===== src/rtl/dmem_arbiter.sv =====
// dmem_arbiter: shares the single data-memory port between the CPU load/store
// path and a DMA/debug loader.
//
// Every access runs IDLE -> ACCESS -> RESP -> IDLE. The CPU wins ties until it
// has won MAX_CPU_STREAK consecutive contested grants. The next contested grant
// then goes to the DMA.
//
// Ports:
//   clk, reset_n             clock, asynchronous active-low reset
//   cpu_req/we/addr/wdata    CPU request (held until cpu_ready)
//   cpu_rdata, cpu_ready     CPU response (one-cycle pulse in RESP)
//   dma_*                    DMA equivalents of the CPU ports
//   mem_en/we/addr/wdata     memory strobe and latched access fields
//   mem_rdata                memory read data, valid the cycle after mem_en
//   owner                    current grant owner (0 = CPU, 1 = DMA), debug
module dmem_arbiter #(
    parameter int ADDR_WIDTH     = 32,
    parameter int DATA_WIDTH     = 32,
    parameter int MAX_CPU_STREAK = 4
) (
    input  logic                  clk,
    input  logic                  reset_n,
    input  logic                  cpu_req,
    input  logic                  cpu_we,
    input  logic [ADDR_WIDTH-1:0] cpu_addr,
    input  logic [DATA_WIDTH-1:0] cpu_wdata,
    output logic [DATA_WIDTH-1:0] cpu_rdata,
    output logic                  cpu_ready,
    input  logic                  dma_req,
    input  logic                  dma_we,
    input  logic [ADDR_WIDTH-1:0] dma_addr,
    input  logic [DATA_WIDTH-1:0] dma_wdata,
    output logic [DATA_WIDTH-1:0] dma_rdata,
    output logic                  dma_ready,
    output logic                  mem_en,
    output logic                  mem_we,
    output logic [ADDR_WIDTH-1:0] mem_addr,
    output logic [DATA_WIDTH-1:0] mem_wdata,
    input  logic [DATA_WIDTH-1:0] mem_rdata,
    output logic                  owner
);

    localparam int STREAK_WIDTH = $clog2(MAX_CPU_STREAK + 1);
    localparam logic [STREAK_WIDTH-1:0] STREAK_MAX = STREAK_WIDTH'(MAX_CPU_STREAK);

    typedef enum logic [1:0] {
        ST_IDLE   = 2'd0,
        ST_ACCESS = 2'd1,
        ST_RESP   = 2'd2
    } state_t;

    state_t                  state_r, state_next_s;
    logic [STREAK_WIDTH-1:0] streak_r, streak_next_s;
    logic                    owner_r, owner_next_s;
    logic                    grant_s;
    logic                    we_next_s;
    logic [ADDR_WIDTH-1:0]   addr_next_s;
    logic [DATA_WIDTH-1:0]   wdata_next_s;
    logic                    mem_en_r;
    logic                    mem_we_r;
    logic [ADDR_WIDTH-1:0]   mem_addr_r;
    logic [DATA_WIDTH-1:0]   mem_wdata_r;
    logic                    cpu_ready_r;
    logic                    dma_ready_r;

    // Next-state, arbitration and winner-field selection.
    always_comb begin
        state_next_s  = state_r;
        streak_next_s = streak_r;
        owner_next_s  = owner_r;
        grant_s       = 1'b0;
        we_next_s     = mem_we_r;
        addr_next_s   = mem_addr_r;
        wdata_next_s  = mem_wdata_r;

        case (state_r)
            ST_IDLE: begin
                if (cpu_req || dma_req) begin
                    grant_s      = 1'b1;
                    state_next_s = ST_ACCESS;
                    if (cpu_req && dma_req) begin
                        // Contested: CPU wins until its streak reaches the cap.
                        if (streak_r < STREAK_MAX) begin
                            owner_next_s  = 1'b0;
                            streak_next_s = streak_r + STREAK_WIDTH'(1);
                        end else begin
                            owner_next_s  = 1'b1;
                            streak_next_s = {STREAK_WIDTH{1'b0}};
                        end
                    end else begin
                        owner_next_s  = dma_req;
                        streak_next_s = {STREAK_WIDTH{1'b0}};
                    end
                end else begin
                    state_next_s = ST_IDLE;
                end
            end
            ST_ACCESS: state_next_s = ST_RESP;
            ST_RESP:   state_next_s = ST_IDLE;
            default:   state_next_s = ST_IDLE;
        endcase

        // Requester fields are captured only at the grant; afterwards they are ignored.
        if (grant_s) begin
            if (owner_next_s) begin
                we_next_s    = dma_we;
                addr_next_s  = dma_addr;
                wdata_next_s = dma_wdata;
            end else begin
                we_next_s    = cpu_we;
                addr_next_s  = cpu_addr;
                wdata_next_s = cpu_wdata;
            end
        end else begin
            we_next_s    = mem_we_r;
            addr_next_s  = mem_addr_r;
            wdata_next_s = mem_wdata_r;
        end
    end

    // State, streak, latched access fields and registered strobes.
    always_ff @(posedge clk or negedge reset_n) begin
        if (!reset_n) begin
            state_r     <= ST_IDLE;
            streak_r    <= {STREAK_WIDTH{1'b0}};
            owner_r     <= 1'b0;
            mem_en_r    <= 1'b0;
            mem_we_r    <= 1'b0;
            mem_addr_r  <= {ADDR_WIDTH{1'b0}};
            mem_wdata_r <= {DATA_WIDTH{1'b0}};
            cpu_ready_r <= 1'b0;
            dma_ready_r <= 1'b0;
        end else begin
            state_r     <= state_next_s;
            streak_r    <= streak_next_s;
            owner_r     <= owner_next_s;
            mem_en_r    <= (state_next_s == ST_ACCESS);
            mem_we_r    <= we_next_s;
            mem_addr_r  <= addr_next_s;
            mem_wdata_r <= wdata_next_s;
            // owner_r is stable from ACCESS into RESP, so it selects the ready pulse.
            cpu_ready_r <= (state_next_s == ST_RESP) && (owner_r == 1'b0);
            dma_ready_r <= (state_next_s == ST_RESP) && (owner_r == 1'b1);
        end
    end

    // Read data is forwarded straight from memory during the response cycle only.
    always_comb begin
        if (cpu_ready_r && !mem_we_r) begin
            cpu_rdata = mem_rdata;
        end else begin
            cpu_rdata = {DATA_WIDTH{1'b0}};
        end
        if (dma_ready_r && !mem_we_r) begin
            dma_rdata = mem_rdata;
        end else begin
            dma_rdata = {DATA_WIDTH{1'b0}};
        end
    end

    assign cpu_ready = cpu_ready_r;
    assign dma_ready = dma_ready_r;
    assign mem_en    = mem_en_r;
    assign mem_we    = mem_we_r;
    assign mem_addr  = mem_addr_r;
    assign mem_wdata = mem_wdata_r;
    assign owner     = owner_r;

endmodule


===== config.mk =====
export PLATFORM = ihp-sg13g2
export DESIGN_NAME = dmem_arbiter
export DESIGN_NICKNAME = d
export VERILOG_FILES = /design/src/rtl/dmem_arbiter.sv
export SDC_FILE = /design/constraint.sdc
export NUM_CORES = 1
export LEC_CHECK = 0
export BUFFER_PORTS_ARGS = -buffer_cell sg13g2_buf_4
export CORE_AREA = 20 20 145 148
export DETAILED_ROUTE_END_ITERATION = 16
export DIE_AREA = 0 0 165 168
export GPL_ROUTABILITY_DRIVEN = 0
export PLACE_DENSITY = 0.86
export SKIP_CTS_REPAIR_TIMING = 1
export SLEW_MARGIN = 15
export SYNTH_ARGS = -nofsm -noshare
export SYNTH_HDL_FRONTEND = slang
export SYNTH_SLANG_ARGS = --single-unit
export TNS_END_PERCENT = 100

===== constraint.sdc =====
create_clock -name clk -period 2.3 [get_ports clk]
set_input_delay 0.345 -clock clk [delete_from_list [all_inputs] [get_ports clk]]
set_output_delay 0.345 -clock clk [all_outputs]
set_load 0.02 [all_outputs]

Yosys cells after proc, flatten, opt, wreduce, memory -nomap -nowiden:

Cells that the tools add are included.

* add/subtract/negate cells: 1
* $lt $le $gt $ge: 1
* equality and inequality tests: 3
* mux-type cells: 15
* bitwise gates (word level): 1
* reduce and logical (&&, ||, !) cells: 9

Operators by type and width (count)
* 2-to-1 mux 32 bit: 4
* 2-to-1 mux 1 bit: 8
* 2-to-1 mux 3 bit: 2
* logical AND 1 bit: 5
* == test 2 x 1 -> 1 bit, second input constant: 2
* one-hot mux 2 bit (2 select lines): 1
* adder 3 x 1 -> 3 bit, second input constant: 1
* less-than comparator 3 bit, second input constant: 1
* == test 2 bit, second input constant: 1
* logical NOT 2 bit: 1
* AND reduction 2 bit: 1
* logical NOT 1 bit: 1
* logical OR 1 bit: 1
* inverter 1 bit: 1

* register bits: 74
* bits of input ports: 166
* output and inout bits: 133

Longest topological paths before layout:

Gate-level depths: netlist of the first run.

* depth in word-level cells: 6
* mapped depth: 7
* gate-level depth less buffers: 4

Worst setup path after synthesis of the first run:

Ideal clock, no wire load.

* path type: input to register
* from: input cpu_req
* to: register mem_addr_r[18] (netlist: mem_addr[18])
* arrival time: 0.947 ns
* required time: 2.178 ns
* setup slack: 1.231 ns
* stages: 7
* path buffers: 3
* cells stage by stage: nand2b_1 -> nand3_1 -> buf_4 -> buf_16 -> buf_16 -> mux2_1 -> mux2_1

* longest elaborated chain between the ends: 5
* elaborated cells between the ends (all ways): 8

RTL lines
* start: declaration: line 23 `input logic cpu_req,`
* logical AND 1 bit: line 81 `if (cpu_req && dma_req) begin`
* 2-to-1 mux 1 bit: line 81
* 2-to-1 mux 1 bit: line 78 `if (cpu_req || dma_req) begin`
* 2-to-1 mux 1 bit: line 76 `case (state_r)`
* 2-to-1 mux 32 bit: line 105 `if (owner_next_s) begin`
* end signal: assignment: line 129 `mem_addr_r <= {ADDR_WIDTH{1'b0}};`
* end signal: assignment: line 139 `mem_addr_r <= addr_next_s;`
* end: declaration: line 61 `logic [ADDR_WIDTH-1:0] mem_addr_r;`

Several ways; a longest one is shown, not always the timed one.
A chain may end at the register's enable or synchronous reset.

Worst setup path in the final report of the first run:

* from: register cpu_ready_r (netlist: cpu_ready)
* to: output cpu_rdata[29]

* longest elaborated chain between the ends: 2

RTL lines
* start: declaration: line 63 `logic cpu_ready_r;`
* start signal: assignment: line 142 `cpu_ready_r <= (state_next_s == ST_RESP) && (owner_r == 1'b0);`
* logical AND 1 bit: line 149 `if (cpu_ready_r && !mem_we_r) begin`
* 2-to-1 mux 32 bit: line 149
* end: declaration: line 27 `output logic [DATA_WIDTH-1:0] cpu_rdata,`

No other way between the ends.

==> impl_metrics.yaml, run 1 <==
synthesis:
  syn_area_sq_mm: 0.00716
  synth_area_leaders: "dfrbpq_1 (50%), mux2_1 (33%), and2_1 (8.4%)"
  synth_cell_type_count: 18
  yosysTopAreaCellShare_pct: 50.0
  synth_top_cell_by_area: "dfrbpq_1"
  yosysWarnings: 1
  syn_nets: 477
  syn_avg_cell_area_sq_um: 23.0
  synth-seq-cells: 73
  yosysMostFrequentCell: "mux2_1"
  synth-seq-area-share_pct: 50.0
  synthFlopType: "dfrbpq_1"
  postSynthCellCount: 311
  synth_commonest_cells: "mux2_1 (131), dfrbpq_1 (73), and2_1 (66), buf_1 (6), buf_16 (5)"
power_and_ir_drop:
  p_int_w: 0.00469
  clockPowerShare_pct: 13.6
  p_leak_nw: 373
  p_sw_w: 0.00173
  swShare_pct: 27.0
  power_frac_comb_pct: 42.3
  p_per_area_mw_per_mm2: 542
  ir_worst_vdd_mv: 14.9
  power_frac_seq_pct: 44.2
clock_network:
  cts_buffers: 17
  htreeDepth: 4
  root_buffer: "buf_4"
  cts_sinks: 73
  clk_latency_ns: 0.33
  clkTransAtPathRegs_ns: 0.03
  cts_tree: "done"
  cts_buffer_depth: 2
final_layout:
  syn_to_final_growth_pct: 65.4
  drive_above_1_share_pct: 48.8
  final_util_pct: 76.0
  num_antenna_cells: 0
  finalNetCount: 819
  fillerInstances: 603
floorplan:
  die_h_microns: 168
  core_region_area_sq_mm: 0.0156
  initial_core_util_pct: 46.0
  boundaryPins: 299
  dieArea_sq_mm: 0.0277
  tap_cells: 0
  rows: 33
  die_x_microns: 165
routing:
  drt_iter0_drc: 147
  first_pass_iters: 4
  wl_microns: 22000
  drt-wirelength-per-cell_microns: 33.4
  postRouteAntennaNets: 0
  vias_per_cell: 5.10
  drc: 0
  vias: 3353
setup_path:
  endpoint_kind: "output port"
  cp_data_arrival_time_ns: 1.41
  cp-start-kind: "flip-flop"
  critical_path_class: "reg2out"
  path_max_fanout: 8
  worstPathRequired_ns: 1.96
placement:
  port_buffers: 298
  dp_hpwl_microns: 19500
timing:
  fin_worst_skew_ns: 0.00348
  period_share_pct: 76.4
  period_minus_slack_ns: 1.76
  hold_violations: 0
  tns_ns: 0
  rsz0062_at_grt: "no"
  drv_fanout: 1
  max_slew.worst_pin.slew_ns: 0.445
  setup_viol_count_final: 0
  fmax_mhz: 569
  relSlewSlack_pct: 82.2
  slew_violations: 0
global_route:
  gr-total-overflow: 0
  grt_start_max_net_pins: 17
  grt_pass1_vias: 3822
  track_usage_pct: 10.5
  grt_pass1_wl_microns: 31400
  antenna_found_initial: 0
flow_run:
  max_cap_viol_count: 0
hold_path:
  min_path_type: "in2async"
status:
  status: "complete, but fails checks"
  failed_checks: "fanout limit"
flip-flops by register name, summed over array words and instances (netlist names):
register,cells
state_r,2
mem_we,1
owner,1
mem_wdata,32
streak_r,3
cpu_ready,1
dma_ready,1
mem_addr,32
area by class of cell:
type / count / area (sq um) / share of cell area [%]
Clock buffer: 17 / 392 / 3.31
Clock inverter: 7 / 38.1 / 0.322
Inverter: 3 / 16.3 / 0.138
Multi-Input combinational cell: 214 / 3130 / 26.4
Sequential cell: 73 / 3580 / 30.2
Timing Repair Buffer: 344 / 4680 / 39.6
kinds of logic (layout without fill, tap and decap cells):
logic type / Yosys count / after routing / share of synthesized area, %
buf+inv: 24 / 371 / 6.31
mux: 131 / 131 / 33.2
simple gates: 79 / 79 / 9.99
compound gates: 4 / 4 / 0.507
flops: 73 / 73 / 50.0
power by group through the flow:
stage,Combinational [W],Sequential [W],Clock (W)
after floorplan,0.00123,0.00312,0
after global placement,0.00269,0.00284,0
after detailed placement,0.00275,0.00285,0
after CTS,0.00274,0.00285,0.000885
after global routing,0.00288,0.00289,0.000931
final,0.00271,0.00284,0.000871
worst max-delay path: stages (launching register included):
cell and delay [ns]:
dfrbpq_1 0.18, nor2b_1 0.21, buf_1 0.17, buf_1 0.13
buf_1 0.16, and2_1 0.13, buf_4 0.10
per-layer routing:
metal   wire [microns]  GRT usage, %
Metal2           11300          25.1
Metal4              77             0
Metal3           10700          17.7
Metal5               0             0
worst paths after layout:
| path | cells after the start | start | endpoint | slack, ns |
|---|---|---|---|---|
| max | 6 | cpu_ready$_DFF_PN0_ | cpu_rdata[29] | 0.54 |
| max reg2reg | 6 | state_r[0]$_DFF_PN0_ | mem_wdata[23]$_DFFE_PN0P_ | 0.90 |
| min reg2reg | 1 | owner$_DFF_PN0_ | dma_ready$_DFF_PN0_ | 0.30 |
| max in group asynchronous | 4 | reset_n | mem_addr[8]$_DFFE_PN0P_ | 1.41 |
| min | 1 | reset_n | mem_addr[26]$_DFFE_PN0P_ | 0.22 |
| min in group clk | 1 | owner$_DFF_PN0_ | dma_ready$_DFF_PN0_ | 0.30 |
metrics by stage:
stage	hold WS [ns]	total power, W	instance area (sq um)	setup slack, ns	instances
floorplan	0.268	0.00435	7160	1.23	311
global placement	0.279	0.00553	11400	0.777	634
detailed placement	0.296	0.00560	11400	0.715	634
CTS	0.207	0.00648	11800	0.539	658
global route	0.198	0.00670	11800	0.425	658
finish	0.217	0.00642	11800	0.542	658
cell usage in the layout (no fill, tap or decap):
master,instances
and2_1,66
buf_1,41
buf_2,2
buf_4,302
buf_8,16
dfrbpq_1,73
inv_1,10
mux2_1,131
nand2_1,2
nand2b_1,2
nand3_1,1
nand3b_1,1
nor2_1,2
nor2_2,1
nor2b_1,3
nor3_1,1
o21ai_1,4
Note: power is estimated with default switching activity, not from simulation.
==> inputs of run 2 (changes only) <==
--- a/config.mk
+++ b/config.mk
@@ -6,11 +6,11 @@
 export NUM_CORES = 1
 export LEC_CHECK = 0
 export BUFFER_PORTS_ARGS = -buffer_cell sg13g2_buf_4
-export CORE_AREA = 20 20 145 148
+export CORE_AREA = 20 20 149 152
 export DETAILED_ROUTE_END_ITERATION = 16
-export DIE_AREA = 0 0 165 168
+export DIE_AREA = 0 0 169 172
 export GPL_ROUTABILITY_DRIVEN = 0
-export PLACE_DENSITY = 0.86
+export PLACE_DENSITY = 0.81
 export SKIP_CTS_REPAIR_TIMING = 1
 export SLEW_MARGIN = 15
 export SYNTH_ARGS = -nofsm -noshare
==> constraint.sdc (replaced) <==
create_clock -name clk -period 1.7 [get_ports clk]
set_input_delay 0.255 -clock clk [delete_from_list [all_inputs] [get_ports clk]]
set_output_delay 0.255 -clock clk [all_outputs]
set_load 0.02 [all_outputs]
==> run 2 against run 1 <==
  * The flow still finishes with violations (fanout limit)
  * Design area barely moved
  * Utilization fell by 4.4 points
  * Worst hold slack got worse by 0.082 ns
  * Largest power group unchanged
==> impl_metrics.yaml, run 2 (synthesis results as in run 1) <==
clock_network:
  cts_buffer_depth: 2
  cts_sinks: 73
  cts_tree: "done"
  htreeDepth: 4
  cts_buffers: 17
  root_buffer: "buf_4"
  clkTransAtPathRegs_ns: 0.03
  clk_latency_ns: 0.33
global_route:
  grt_pass1_wl_microns: 31500
  grt_start_max_net_pins: 17
  grt_pass1_vias: 3802
  track_usage_pct: 10.2
  antenna_found_initial: 0
  gr-total-overflow: 0
floorplan:
  die_h_microns: 172
  rows: 34
  core_region_area_sq_mm: 0.0165
  die_x_microns: 169
  dieArea_sq_mm: 0.0291
  initial_core_util_pct: 43.3
  boundaryPins: 299
  tap_cells: 0
power_and_ir_drop:
  p_int_w: 0.00637
  power_frac_seq_pct: 44.0
  p_sw_w: 0.00234
  power_frac_comb_pct: 42.6
  swShare_pct: 26.9
  total_power_w: 0.00871
  p_leak_nw: 423
  clockPowerShare_pct: 13.4
  p_per_area_mw_per_mm2: 735
  ir_worst_vdd_mv: 6.43
setup_path:
  critical_path_class: "reg2out"
  cp-start-kind: "flip-flop"
  endpoint_kind: "output port"
  worstPathRequired_ns: 1.44
  cp_data_arrival_time_ns: 1.29
  path_max_fanout: 8
final_layout:
  drive_above_1_share_pct: 51.1
  finalNetCount: 815
  layout_common_cells: "buf_4 (302), mux2_1 (131), dfrbpq_1 (73), and2_1 (66), buf_1 (25)"
  final_common_cell: "buf_4"
  syn_to_final_growth_pct: 65.5
  num_antenna_cells: 0
  fillerInstances: 721
routing:
  postRouteAntennaNets: 0
  drt-wirelength-per-cell_microns: 33.5
  drt_iter0_drc: 143
  vias: 3335
  wl_metal2_microns: 10500
  wl_metal4_microns: 64
  wl_metal3_microns: 11300
  first_pass_iters: 4
  vias_per_cell: 5.10
  drc: 0
  wl_microns: 21900
timing:
  max_slew.worst_pin.slew_ns: 0.357
  hold_violations: 0
  relSlewSlack_pct: 85.8
  fin_worst_skew_ns: 0.00893
  rsz0062_at_grt: "no"
  period_minus_slack_ns: 1.54
  setup_viol_count_final: 0
  drv_fanout: 1
  slew_violations: 0
  fmax_mhz: 649
  tns_ns: 0
  period_share_pct: 90.6
placement:
  port_buffers: 298
  dp_hpwl_microns: 19500
flow_run:
  max_cap_viol_count: 0
status:
  status: "complete, but fails checks"
  failed_checks: "fanout limit"
hold_path:
  min_path_type: "in2async"
[run 2: cell types whose count changed in the layout (fill, tap and decap cells not counted)]
cell | previous run | this run
buf_1 | 41 | 25
buf_2 | 2 | 13
buf_8 | 16 | 17
nor2b_1 | 3 | 2
nor2b_2 | 0 | 1
[run 2: worst max-delay path, cell delays in order, from the launching register on]
cell and delay (ns):
dfrbpq_1 0.20, nor2b_1 0.20, buf_1 0.19, buf_2 0.15, and2_1 0.11, buf_4 0.10
[run 2: stage by stage]
step                cell area, sq um  worst slack (ns)  cells  hold slack [ns]  utilization [%]
floorplan                       7160             0.714    311            0.268                -
global placement               11400             0.359    630            0.275             69.0
detailed placement             11400             0.320    630            0.286             69.0
CTS                            11800             0.111    654            0.126             71.6
global route                   11800            0.0394    654            0.114             71.7
finish                         11800             0.160    654            0.135             71.7
[run 2: final timing paths]
path	startpoint	to	slack, ns	cells past startpoint
max	mem_we$_DFFE_PN0P_	cpu_rdata[19]	0.16	5
min	reset_n	mem_addr[1]$_DFFE_PN0P_	0.13	1
max reg2reg	state_r[0]$_DFF_PN0_	mem_addr[19]$_DFFE_PN0P_	0.39	6
min reg2reg	owner$_DFF_PN0_	dma_ready$_DFF_PN0_	0.29	1
max in group asynchronous	reset_n	cpu_ready$_DFF_PN0_	1.07	3
min in group clk	cpu_wdata[11]	mem_wdata[11]$_DFFE_PN0P_	0.21	3
[run 2: power groups by stage]
stage | clock network (W) | registers, W | logic, W
floorplan | 0 | 0.00422 | 0.00167
global placement | 0 | 0.00383 | 0.00369
detailed placement | 0 | 0.00386 | 0.00375
CTS | 0.00119 | 0.00385 | 0.00376
global route | 0.00126 | 0.00391 | 0.00394
finish | 0.00116 | 0.00384 | 0.00371
[run 2: area by class of cell]
cell class	instances	area, sq um	share of cell area, %
clock inverter	7	38.1	0.322
clock buffer	17	392	3.31
timing repair buffer	340	4690	39.6
inverter	3	16.3	0.138
multi-input combinational	214	3130	26.4
sequential	73	3580	30.2
[run 2: per-layer routing]
metal / global-route usage (%) / vias to the layer above / part of all wire, %
Metal1: - / 1812 / -
Metal3: 18.1 / 27 / 52
Metal5: 0 / - / 0.064
Metal2: 23.1 / 1492 / 48
Metal4: 0 / 4 / 0.29
==> inputs of run 3 (changes only) <==
--- a/config.mk
+++ b/config.mk
@@ -5,12 +5,14 @@
 export SDC_FILE = /design/constraint.sdc
 export NUM_CORES = 1
 export LEC_CHECK = 0
+export ABC_AREA = 1
 export BUFFER_PORTS_ARGS = -buffer_cell sg13g2_buf_4
-export CORE_AREA = 20 20 149 152
+export CORE_AREA = 20 20 154 157
 export DETAILED_ROUTE_END_ITERATION = 16
-export DIE_AREA = 0 0 169 172
+export DIE_AREA = 0 0 174 177
 export GPL_ROUTABILITY_DRIVEN = 0
 export PLACE_DENSITY = 0.81
+export REMOVE_ABC_BUFFERS = 1
 export SKIP_CTS_REPAIR_TIMING = 1
 export SLEW_MARGIN = 15
 export SYNTH_ARGS = -nofsm -noshare
==> run 3 against run 2 <==
  * The run still ends with fanout limit unresolved
  * Flip-flop and latch count stayed put
  * Count of clock-buffer cells in the layout stayed put
  * Combinational power is 5% higher
  * Cell count is 61% higher
  * Clock skew is 0.0060 ns lower
  * Worst hold slack worse by 0.0078 ns
  * Sequential share of layout area is 2.6 points lower
  * Clock power hardly changed
  * Total power is 1.8% higher
  * Global-route usage is 0.80 points higher
  * Worst setup slack better by 0.025 ns
  * Routed wire length is 13% higher
  * Largest cell class unchanged
==> impl_metrics.yaml, run 3 <==
synthesis:
  yosysWarnings: 1
  synth_top_cell_by_area: "dfrbpq_1"
  synth-seq-cells: 73
  syn_avg_cell_area_sq_um: 11.7
  synth_cell_type_count: 17
  synth_commonest_cells: "nand2_1 (267), inv_1 (168), dfrbpq_1 (73), nor2_1 (69), a21oi_1 (67)"
  postSynthCellCount: 689
  yosysTopAreaCellShare_pct: 44.5
  synth_area_leaders: "dfrbpq_1 (45%), nand2_1 (24%), inv_1 (11%)"
  synthFlopType: "dfrbpq_1"
  yosysMostFrequentCell: "nand2_1"
  synth-seq-area-share_pct: 44.5
  syn_area_sq_mm: 0.00804
clock_network:
  clkTransAtPathRegs_ns: 0.03
  cts_buffer_depth: 2
  htreeDepth: 4
  cts_buffers: 17
  clk_latency_ns: 0.33
  root_buffer: "buf_4"
  cts_sinks: 73
  cts_tree: "done"
routing:
  wl_microns: 24700
  vias: 4902
  drt-wirelength-per-cell_microns: 23.4
  drt_iter0_drc: 206
  vias_per_cell: 4.65
  postRouteAntennaNets: 0
  drc: 0
  first_pass_iters: 4
final_layout:
  num_antenna_cells: 0
  syn_to_final_growth_pct: 61.4
  layout_common_cells: "buf_4 (300), nand2_1 (267), inv_1 (175), buf_1 (74), dfrbpq_1 (73)"
  drive_above_1_share_pct: 30.7
  finalNonFillerCells: 1054
  finalInstanceArea_sq_mm: 0.0130
  finalNetCount: 1215
  final_common_cell: "buf_4"
  final_util_pct: 73.5
global_route:
  grt_pass1_wl_microns: 37200
  grt_pass1_vias: 5148
  gr-total-overflow: 0
  antenna_found_initial: 0
  track_usage_pct: 11.0
  grt_start_max_net_pins: 17
floorplan:
  tap_cells: 0
  die_x_microns: 174
  initial_core_util_pct: 45.5
  dieArea_sq_mm: 0.0308
  rows: 35
  boundaryPins: 299
  die_h_microns: 177
  core_region_area_sq_mm: 0.0177
power_and_ir_drop:
  p_leak_nw: 396
  ir_worst_vdd_mv: 6.42
  p_per_area_mw_per_mm2: 684
timing:
  period_share_pct: 89.1
  hold_ws_ns: 0.127
  fin_worst_skew_ns: 0.00297
  hold_violations: 0
  max_slew.worst_pin.slew_ns: 0.232
  period_minus_slack_ns: 1.52
  rsz0062_at_grt: "no"
  slew_violations: 0
  drv_fanout: 1
  relSlewSlack_pct: 90.7
  fmax_mhz: 660
  worst_slack_ns: 0.185
  setup_viol_count_final: 0
setup_path:
  cp_data_arrival_time_ns: 1.26
  worst_path_dominant_cell_family: "buffers and inverters"
  cp_cell_sequence: "inv_1 -> nand2_1 -> buf_2 -> buf_1 -> nor2_1 -> buf_4"
  cp-start-kind: "flip-flop"
  cp.depth: 6
  path_buf_inv: 4
  rr_worst_depth: 9
  endpoint_kind: "output port"
  critPathSlowestCell: "dfrbpq_1"
  critical_path_class: "reg2out"
  critPathMaxStageDelay_ns: 0.19
  worstPathRequired_ns: 1.44
  path_max_fanout: 8
placement:
  dp_hpwl_microns: 21600
  postPlaceCellArea_sq_mm: 0.0125
  placed_cells: 1030
  post-place-ws_ns: 0.362
  port_buffers: 298
hold_path:
  min_path_type: "in2async"
flow_run:
  max_cap_viol_count: 0
status:
  failed_checks: "fanout limit"
  status: "complete, but fails checks"
[run 3: logic make-up (layout without fill, tap and decap cells)]
kind of cell	after synthesis	in the layout	share of synthesized area [%]
flip-flops	73	73	44.5
AND/OR/NAND/NOR	343	343	31.2
buffers and inverters	205	570	16.6
AO/OA/AOI/OAI	68	68	7.68
[run 3: layer usage]
layer | up-vias | GRT usage (%) | wire [microns]
Metal1 | 2743 | - | -
Metal3 | 45 | 19.1 | 12400
Metal4 | 0 | 0 | 346
Metal5 | - | 0 | 0
Metal2 | 2114 | 25.5 | 12000
[run 3: final timing paths]
kind                                      startpoint                   endpoint  slack (ns)
worst max-delay path              mem_we$_DFFE_PN0P_              dma_rdata[30]        0.18
worst max register to register  state_r[0]$_DFF_PN0_    mem_addr[1]$_DFFE_PN0P_        0.46
min in group clk                             cpu_req    streak_r[0]$_DFFE_PN0P_        0.15
worst min-delay path                         reset_n  mem_wdata[25]$_DFFE_PN0P_        0.13
worst min register to register  state_r[1]$_DFF_PN0_        cpu_ready$_DFF_PN0_        0.29
max in group asynchronous                    reset_n   mem_addr[24]$_DFFE_PN0P_        1.06
[run 3: worst reg2reg max path: cells and delay by family, from the launching register on]
kind	cells	stage delay [ns]
simple gates	4	0.28
compound gates	1	0.08
flops	1	0.20
buf+inv	4	0.55
[run 3: final cells by class]
class / count / area, sq um
repair buffers: 377 / 4910
fillers: 906 / 4690
multi-input cells: 411 / 3130
clock inverters: 7 / 38.1
inverters: 169 / 922
clock buffers: 17 / 392
flip-flops and latches: 73 / 3580
[run 3: stage by stage]
stage,setup TNS (ns),power (W)
floorplan,-81.47,0.00566
global placement,0,0.00765
detailed placement,0,0.00772
CTS,0,0.00893
global route,0,0.00940
finish,0,0.00886
[run 3: power by group]
part | switching [W] | total, W | internal, W
Sequential | 0.000309 | 0.00379 | 0.00348
Combinational | 0.00215 | 0.00389 | 0.00174
Clock | 0.000462 | 0.00118 | 0.000720
Total | 0.00292 | 0.00886 | 0.00594
